[src/rtl/dip_defs_pkg.sv]
// rtl/dip_defs_pkg.sv - shared defaults for the trainer DIP switch debouncer
package dip_defs_pkg;

  localparam int DIP_WIDTH_DEF           = 8;
  localparam int DIP_DEBOUNCE_CYCLES_DEF = 16;
  localparam int DIP_DEBOUNCE_CYCLES_SIM = 4;

  function automatic int dip_cnt_w(input int cycles);
    return (cycles < 2) ? 1 : $clog2(cycles);
  endfunction

endpackage

[src/rtl/dip_debounce_bit.sv]
// rtl/dip_debounce_bit.sv - synchronizer, stability counter and stable register for one switch line
module dip_debounce_bit
  import dip_defs_pkg::*;
#(
  parameter int DEBOUNCE_CYCLES = DIP_DEBOUNCE_CYCLES_DEF,
  parameter int CNT_W           = dip_cnt_w(DEBOUNCE_CYCLES)
) (
  input  logic i_clk,
  input  logic i_rst_n,
  input  logic i_raw,
  output logic o_stable,
  output logic o_flip
);

  localparam logic [CNT_W-1:0] CNT_MAX = CNT_W'(DEBOUNCE_CYCLES - 1);

  logic             r_s1;
  logic             r_s2;
  logic             r_stable;
  logic [CNT_W-1:0] r_cnt;
  logic             w_differ;

  assign w_differ = (r_s2 != r_stable);
  // Flip is the toggle decision for this edge, so the event logic can see the new level in the same cycle.
  assign o_flip   = w_differ && (r_cnt == CNT_MAX);
  assign o_stable = r_stable;

  always_ff @(posedge i_clk) begin
    if (!i_rst_n) begin
      r_s1     <= 1'b0;
      r_s2     <= 1'b0;
      r_stable <= 1'b0;
      r_cnt    <= '0;
    end else begin
      r_s1 <= i_raw;
      r_s2 <= r_s1;
      if (o_flip) begin
        r_stable <= ~r_stable;
        r_cnt    <= '0;
      end else if (w_differ) begin
        r_cnt <= r_cnt + CNT_W'(1);
      end else begin
        r_cnt <= '0;
      end
    end
  end

endmodule

[src/rtl/trainer_dip_debouncer.sv]
// rtl/trainer_dip_debouncer.sv - debounced DIP switch bank with valid/ready change events
module trainer_dip_debouncer
  import dip_defs_pkg::*;
#(
  parameter int WIDTH           = DIP_WIDTH_DEF,
  parameter int DEBOUNCE_CYCLES = DIP_DEBOUNCE_CYCLES_DEF
) (
  input  logic             i_clk,
  input  logic             i_rst_n,
  input  logic [WIDTH-1:0] i_dip_raw,
  output logic [WIDTH-1:0] o_dip_stable,
  output logic             o_change_valid,
  input  logic             i_change_ready,
  output logic [WIDTH-1:0] o_change_value,
  output logic [WIDTH-1:0] o_change_mask
);

  localparam int CNT_W = dip_cnt_w(DEBOUNCE_CYCLES);

  logic [WIDTH-1:0] w_stable;
  logic [WIDTH-1:0] w_flip;
  logic [WIDTH-1:0] w_stable_next;
  logic             w_accept;
  logic             r_valid;
  logic [WIDTH-1:0] r_value;
  logic [WIDTH-1:0] r_mask;

  for (genvar gi = 0; gi < WIDTH; gi++) begin : g_bit
    dip_debounce_bit #(
      .DEBOUNCE_CYCLES (DEBOUNCE_CYCLES),
      .CNT_W           (CNT_W)
    ) u_bit (
      .i_clk    (i_clk),
      .i_rst_n  (i_rst_n),
      .i_raw    (i_dip_raw[gi]),
      .o_stable (w_stable[gi]),
      .o_flip   (w_flip[gi])
    );
  end

  assign w_stable_next = w_stable ^ w_flip;
  assign w_accept      = r_valid && i_change_ready;

  // A new flip on the accept edge starts a fresh event; without acceptance it folds into the pending one.
  always_ff @(posedge i_clk) begin
    if (!i_rst_n) begin
      r_valid <= 1'b0;
      r_value <= '0;
      r_mask  <= '0;
    end else if (w_flip != '0) begin
      r_valid <= 1'b1;
      r_value <= w_stable_next;
      r_mask  <= (!r_valid || w_accept) ? w_flip : (r_mask | w_flip);
    end else if (w_accept) begin
      r_valid <= 1'b0;
      r_mask  <= '0;
    end
  end

  assign o_dip_stable   = w_stable;
  assign o_change_valid = r_valid;
  assign o_change_value = r_value;
  assign o_change_mask  = r_mask;

endmodule

[config.mk]
export PLATFORM = ihp-sg13g2
export DESIGN_NAME = trainer_dip_debouncer
export DESIGN_NICKNAME = d
export VERILOG_FILES = /design/src/rtl/dip_defs_pkg.sv /design/src/rtl/dip_debounce_bit.sv /design/src/rtl/trainer_dip_debouncer.sv
export SDC_FILE = /design/constraint.sdc
export NUM_CORES = 1
export LEC_CHECK = 0
export CAP_MARGIN = 30
export CORE_ASPECT_RATIO = 2
export CORE_MARGIN = 24
export CORE_UTILIZATION = 25
export DETAILED_ROUTE_END_ITERATION = 12
export DONT_BUFFER_PORTS = 1
export SLEW_MARGIN = 10
export SYNTH_ARGS = -nofsm -noshare
export SYNTH_HDL_FRONTEND = slang
export SYNTH_HIERARCHICAL = 1
export SYNTH_SLANG_ARGS = --single-unit
[constraint.sdc]
create_clock -name i_clk -period 3.1 [get_ports i_clk]
set_clock_uncertainty 0.2 [all_clocks]
set_input_delay 0.155 -clock i_clk [delete_from_list [all_inputs] [get_ports i_clk]]
set_output_delay 0.155 -clock i_clk [all_outputs]
set_load 0.02 [all_outputs]
==> flow_summary.toml, run 1 <==
[power_and_ir_drop]
finalPower_mw = 2.43
ir_drop_mv = 5.00
p_leak_nw = 1040
p_per_area_mw_per_mm2 = 325

[timing]
finalMaxSlewViolations = 0
tightestPinTransition_ps = 242
relSlewSlack = 0.904
hold_viol = 0
fmax_ghz = 0.586
rsz0062_at_grt = "no"
setup_tns_ps = 0
setup_violations = 0
min_period_ps = 1710
drv_fanout = 1
fin_crit_sh = 0.550

[routing]
drc = 0
num_vias = 2099
drtIter0Drc = 118
post_drt_via_cell_ratio = 5.17
drt_first_pass_iters = 4
wl_per_cell_um = 23.8
routed_wl_mm = 9.68
ant_nets = 0

[critical_path]
r2r_start = "g_bit[5].u_bit/r_cnt[0]$_SDFF_PP0_"
cp.required_ps = 3080
arrival_ps = 1680
critPathCaptureType = "register"
startpoint = "g_bit[5].u_bit/r_cnt[0]$_SDFF_PP0_"
critPathLaunchType = "register"
critPathKind = "reg -> reg"
ff2ff_path_depth = 7
cp_max_fo = 8
reg2reg_to = "o_change_value[3]$_SDFFE_PN0P_"
r2r_slack_ps = 1390

[die]
initial_core_util = 0.253
core_mm2 = 0.0235
die_height_um = 266
rows = 57
die_area_mm2 = 0.0418
chipWidth_um = 157
nWellTaps = 0
boundaryPins = 36

[clock_tree]
cts_sinks = 73
hold_buffers = 18
cts_inserted_buffers = 17
cts_tree = "built"
ctsHtreeMaxLevel = 4
cts_resized = 0
clk_latency_ps = 290
cts_max_path_buffers = 2
root_buffer = "buf_8"
postCtsSetupRepairBufs = 0
clkTransAtPathRegs_ps = 30

[synth]
synth.distinct_cells = 22
ys_ff_latch = 73
synth_area_per_cell_um2 = 20.3
yosys_most_used_dff = "dfrbpq_1"
syn_inst = 292
synth_area_mm2 = 0.00594
yosys_warnings = 11
ys_seq_area_frac = 0.602

[min_path]
worstHoldEndpoint = "g_bit[2].u_bit/r_s2$_SDFF_PN0_"
hold_start = "g_bit[2].u_bit/r_s1$_SDFF_PN0_"
hold_depth = 1
min_path_type = "reg -> reg"

[placed_design]
dp_hpwl_mm = 7.00
port_buffers = 0
place_congestion = 0.473
placed_area_mm2 = 0.00635

[status]
status = "complete, but fails checks"
violations = "max-fanout violations"

[layout]
fin_nets = 412
finish.utilization = 0.319
layout_common_cells = "dfrbpq_1, tiehi, nor2_1"
antenna_cells = 0
area_growth_pct = 26.1
layout-drive-gt1-share = 0.0911
final_cell_area_mm2 = 0.00749

[global_route]
antenna_found_initial = 0
grtUsageTotal = 0.0331
grt_pass1_wl_mm = 14.6
grt_overflow_total = 0
grt_pass1_vias = 2179
grt_max_degree = 50

[job]
drv_cap = 0
-- sequential cells by signal, summed over array words and instances (netlist names) --
signal / count
g_bit.u_bit/o_stable: 8
g_bit.u_bit/r_s1: 8
o_change_valid: 1
g_bit.u_bit/r_s2: 8
o_change_value: 8
o_change_mask: 8
g_bit.u_bit/r_cnt: 32
-- cells in the mapped netlist (2+ instances only) --
master,n,area (um2)
and2_1,24,218
tiehi,9,65.3
nand4_1,8,87.1
xnor2_1,16,232
nand3_1,16,145
nand2_1,25,181
mux2_1,8,145
o21ai_1,9,81.6
nand2b_2,8,116
a21oi_1,8,72.6
xor2_1,24,348
nor4_2,2,43.5
nor2b_1,8,72.6
nor2_1,40,290
mux2_2,8,160
dfrbpq_1,73,3580
-- area by class of cell --
type | instances | area [um2]
multi-input combinational | 206 | 2220
tie | 73 | 530
sequential | 73 | 3580
timing repair buffer | 29 | 374
clock inverter | 7 | 38.1
inverter | 1 | 5.44
fill | 1531 | 16000
clock buffer | 17 | 749
-- power breakdown --
group | internal, mW | switching [mW] | total, mW
Combinational | 0.0240 | 0.0231 | 0.0471
Clock | 0.777 | 0.315 | 1.09
Sequential | 1.29 | 0.00467 | 1.29
-- worst max-delay path by stage --
stage	end	slack, ps	depth (start not counted)
final	o_change_value[3]$_SDFFE_PN0P_	1390	7
after detailed placement	o_change_value[1]$_SDFFE_PN0P_	1400	7
after global routing	o_change_value[3]$_SDFFE_PN0P_	1250	7
after global placement	o_change_value[3]$_SDFFE_PN0P_	1420	7
after floorplan	o_change_value[6]$_SDFFE_PN0P_	1720	8
after CTS	o_change_value[1]$_SDFFE_PN0P_	1370	7
-- layer usage --
layer,GRT usage,share of wire,vias to the layer above,wire length (um)
Metal3,0.0499,0.42,16,4080
Metal4,0,0.0070,0,68
Metal1,-,-,1170,-
Metal5,0,0,-,0
Metal2,0.0866,0.57,913,5540
-- metrics by stage --
| stage | std cells | hold WS [ps] | setup WS (ps) |
|---|---|---|---|
| after detailed placement | 356 | 49.1 | 1400 |
| after floorplan | 356 | 39.6 | 1720 |
| final | 406 | 61.0 | 1390 |
| after CTS | 398 | 60.9 | 1370 |
| after global placement | 356 | 49.8 | 1420 |
| after global routing | 406 | 69.3 | 1250 |
-- worst max-delay path, cell delays in order (launching register included) --
cell	delay (ps)
dfrbpq_1	230
nand4_1	200
nor2_1	260
nor4_2	80
nand2_2	90
buf_1	230
mux2_2	230
and2_1	80
-- kinds of logic after synthesis --
family	count (synthesis)	share of synthesized area
simple gates	133	0.198
flops	73	0.602
xor+xnor	40	0.0977
compound gates	17	0.0260
mux	16	0.0513
other cells	9	0.0110
buf+inv	4	0.0137
Note: power is estimated with default switching activity, not from simulation.
==> run 2, diff against run 1 <==
clock period = 1.8 ns   (was 3.1 ns; I/O delays follow)
==> flow_summary.toml, run 2 (synthesis gave the netlist of run 1 again) <==
[clock_tree]
cts_tree = "built"
cts_resized = 0
cts_sinks = 73
clkTransAtPathRegs_ps = 30
ctsHtreeMaxLevel = 4
clk_latency_ps = 290
cts_inserted_buffers = 17
root_buffer = "buf_8"
postCtsSetupRepairBufs = 0
cts_max_path_buffers = 2

[die]
die_area_mm2 = 0.0418
die_height_um = 266
initial_core_util = 0.253
chipWidth_um = 157
boundaryPins = 36
core_mm2 = 0.0235
nWellTaps = 0
rows = 57

[routing]
post_drt_via_cell_ratio = 5.02
routed_wl_mm = 9.43
num_vias = 2094
wl_metal2_mm = 5.44
wl_metal4_um = 69
metal3_wirelength_mm = 3.93
drtIter0Drc = 91
drt_first_pass_iters = 4
wl_per_cell_um = 22.6
ant_nets = 0
drc = 0

[critical_path]
critPathKind = "reg -> reg"
crit_path_max_incr_delay_ps = 240
cp_max_fo = 8
critPathCaptureType = "register"
cp_slowest_cell = "nor2_1"
crit_chain = "nand4_1 > nor2_1 > nor4_2 > nand2_2 > buf_2 > mux2_2 > and2_1"
r2r_start = "g_bit[3].u_bit/r_cnt[2]$_SDFF_PP0_"
cp.required_ps = 1780
critPathLaunchType = "register"
arrival_ps = 1560
startpoint = "g_bit[3].u_bit/r_cnt[2]$_SDFF_PP0_"

[min_path]
hold_start = "i_rst_n"
min_path_type = "in -> reg"

[placed_design]
place_congestion = 0.474
port_buffers = 0
dp_hpwl_mm = 6.91
placed_area_mm2 = 0.00643
dp.cells = 367
post-place-ws_ps = 210

[timing]
hold_viol = 0
fin_crit_sh = 0.880
setup_slack_ps = 216
finalMaxSlewViolations = 0
timing.hold.ws_ps = 50.1
relSlewSlack = 0.911
setup_violations = 0
fmax_ghz = 0.631
rsz0062_at_grt = "no"
tightestPinTransition_ps = 223
setup_tns_ps = 0
min_period_ps = 1580
drv_fanout = 1

[layout]
antenna_cells = 0
finish.utilization = 0.323
max_flop_register = "g_bit.u_bit/r_cnt"
multi_input_comb_area_mm2 = 0.00222
final-seq-area_mm2 = 0.00358
final_cell_area_mm2 = 0.00757
layout-drive-gt1-share = 0.0935
fillerInstances = 1521
stdcell_count = 417
fin_nets = 423
area_growth_pct = 27.5
layout_common_cells = "dfrbpq_1, tiehi, nor2_1"
largest_reg_flops = 32

[global_route]
grt_pass1_vias = 2167
top_usage_layer = "Metal2"
grt_pass1_wl_mm = 14.5
grt_overflow_total = 0
grt_max_degree = 50
antenna_found_initial = 0
grtUsageTotal = 0.0326
use_metal3 = 0.0489
grtUsagemetal4 = 0
metal2_usage = 0.0857

[status]
status = "complete, but fails checks"
violations = "max-fanout violations"

[power_and_ir_drop]
ir_drop_mv = 6.60
finalPower_mw = 4.19
p_leak_nw = 1030
p_per_area_mw_per_mm2 = 553

[job]
drv_cap = 0
[run 2: cell types whose count changed in the layout (fill, tap and decap cells not counted)]
cell	previous run	this run
buf_1	11	20
buf_2	0	2
[run 2: cell type report]
cell class | instances | share of cell area
sequential | 73 | 0.472
multi-input combinational | 206 | 0.293
clock buffer | 17 | 0.0989
tie | 73 | 0.0700
timing repair buffer | 40 | 0.0604
clock inverter | 7 | 0.00503
inverter | 1 | 0.000719
[run 2: repair_timing]
item                                    in CTS  in global routing
hold endpoints to repair                    73                  0
endpoints found under the setup margin       0                  0
hold buffers                                18                  0
[run 2: metal layers]
layer / share of wire / up-vias
Metal4: 0.0073 / 0
Metal5: 0 / -
Metal3: 0.42 / 9
Metal2: 0.58 / 891
Metal1: - / 1194
[run 2: worst max-delay path: cells and delay by family, from the launching register on]
family                 cells  cell delay, ps
buffers and inverters      1             160
DFF                        1             210
muxes                      1             200
and+or+nand+nor            5             690
[run 2: final timing paths]
kind / to / cells after the start / slack (ps)
worst min register to register: g_bit[1].u_bit/r_s2$_SDFF_PN0_ / 1 / 60
worst max-delay path: o_change_value[3]$_SDFFE_PN0P_ / 7 / 220
worst max register to register: o_change_value[3]$_SDFFE_PN0P_ / 7 / 220
worst min-delay path: g_bit[7].u_bit/r_s1$_SDFF_PN0_ / 2 / 50
[run 2: power by group]
| group | switching [mW] | internal [mW] |
|---|---|---|
| Combinational | 0.0394 | 0.0413 |
| Sequential | 0.00763 | 2.22 |
| Clock | 0.540 | 1.34 |
| Total | 0.587 | 3.60 |
==> run 3, diff against run 2 <==
==> constraint.sdc (replaced) <==
create_clock -name i_clk -period 1.8 [get_ports i_clk]
set_clock_uncertainty 0.2 [all_clocks]
set_input_delay 0 -clock i_clk [delete_from_list [all_inputs] [get_ports i_clk]]
set_output_delay 0 -clock i_clk [all_outputs]
set_load 0.02 [all_outputs]
==> flow_summary.toml, run 3 (synthesis gave the netlist of run 1 again) <==
[critical_path]
critPathKind = "reg -> reg"
cp.required_ps = 1780
critPathCaptureType = "register"
critPathLaunchType = "register"
cp_max_fo = 8
crit_chain = "nand4_1 > nor2_1 > nor4_2 > nand2_2 > buf_2 > mux2_2 > and2_1"
r2r_start = "g_bit[3].u_bit/r_cnt[2]$_SDFF_PP0_"
arrival_ps = 1580
crit_path_max_incr_delay_ps = 250
cp_slowest_cell = "nor2_1"
startpoint = "g_bit[3].u_bit/r_cnt[2]$_SDFF_PP0_"

[placed_design]
port_buffers = 0
placed_area_mm2 = 0.00643
dp_hpwl_mm = 6.91
place_congestion = 0.474

[timing]
min_period_ps = 1600
tightestPinTransition_ps = 230
setup_violations = 0
fmax_ghz = 0.626
hold_viol = 0
setup_tns_ps = 0
rsz0062_at_grt = "no"
fin_crit_sh = 0.887
drv_fanout = 1
relSlewSlack = 0.908
finalMaxSlewViolations = 0

[layout]
largest_reg_flops = 32
fin_nets = 425
layout-drive-gt1-share = 0.0931
antenna_cells = 0
area_growth_pct = 27.9
max_flop_register = "g_bit.u_bit/r_cnt"
layout_common_cells = "dfrbpq_1, tiehi, nor2_1"
final_cell_area_mm2 = 0.00760

[routing]
routed_wl_mm = 9.49
drt_first_pass_iters = 4
ant_nets = 0
num_vias = 2106
post_drt_via_cell_ratio = 5.03
drtIter0Drc = 93
drc = 0
wl_per_cell_um = 22.6

[clock_tree]
cts_inserted_buffers = 17
hold_buffers = 19
root_buffer = "buf_8"
clk_latency_ps = 290
cts_tree = "built"
clkTransAtPathRegs_ps = 30
ctsHtreeMaxLevel = 4
postCtsSetupRepairBufs = 0
cts_max_path_buffers = 2
cts_sinks = 73
cts_resized = 0

[power_and_ir_drop]
finalPower_mw = 4.19
pwr-share-clk = 0.449
ir_drop_mv = 6.60
sw_frac_of_total = 0.141
p_leak_nw = 1030
power_frac_seq = 0.531
p_per_area_mw_per_mm2 = 552
power.net_switching_mw = 0.590
p_int_mw = 3.60
combPwrFrac = 0.020

[status]
status = "complete, but fails checks"
violations = "max-fanout violations"

[global_route]
grt_pass1_wl_mm = 14.5
grtUsageTotal = 0.0328
grt_pass1_vias = 2177
grt_max_degree = 54
grt_overflow_total = 0
antenna_found_initial = 0

[die]
initial_core_util = 0.253
die_area_mm2 = 0.0418
boundaryPins = 36
chipWidth_um = 157
die_height_um = 266
core_mm2 = 0.0235
rows = 57
nWellTaps = 0

[min_path]
hold_start = "g_bit[1].u_bit/r_s1$_SDFF_PN0_"
min_path_type = "reg -> reg"

[job]
drv_cap = 0
-- run 3: final cells by class --
class	count	area, um2
Clock buffer	17	749
Clock inverter	7	38.1
Fill cell	1517	15900
Inverter	1	5.44
Multi-Input combinational cell	206	2220
Sequential cell	73	3580
Tie cell	73	530
Timing Repair Buffer	42	481
-- run 3: worst paths after layout --
| path | to | slack [ps] | cells after the start |
|---|---|---|---|
| min reg2reg | g_bit[1].u_bit/r_s2$_SDFF_PN0_ | 60 | 1 |
| max | o_change_value[3]$_SDFFE_PN0P_ | 200 | 7 |
| min | g_bit[1].u_bit/r_s2$_SDFF_PN0_ | 60 | 1 |
| max reg2reg | o_change_value[3]$_SDFFE_PN0P_ | 200 | 7 |
-- run 3: per-layer routing --
metal   vias to the layer above  wire length [um]  GRT usage
Metal1                     1197                 -          -
Metal2                      903              5420     0.0862
Metal3                        6              4040     0.0490
Metal4                        0                24          0
Metal5                        -                 0          0
-- run 3: per-stage QoR --
| step | hold slack [ps] | setup WS (ps) | utilization | std cells |
|---|---|---|---|---|
| final | 60.0 | 203 | 0.324 | 419 |
| after detailed placement | -108 | 210 | 0.274 | 367 |
| after global routing | 66.3 | 30.5 | 0.324 | 419 |
| after global placement | -106 | 243 | 0.274 | 367 |
| after CTS | 60.1 | 82.2 | 0.321 | 410 |
| after floorplan | -115 | 416 | - | 356 |
-- run 3: power by group through the flow --
stage,Clock [mW],Combinational (mW),Sequential [mW]
after floorplan,0,0.0397,2.24
after CTS,1.92,0.0806,2.23
after detailed placement,0,0.0409,2.25
final,1.88,0.0843,2.23
after global routing,1.99,0.0952,2.23
after global placement,0,0.0404,2.25
-- run 3: worst max-delay path: cells and delay by family, from the launching register on --
kind	cells	cell delay, ps
muxes	1	210
buffers and inverters	1	160
and+or+nand+nor	5	700
DFF	1	210
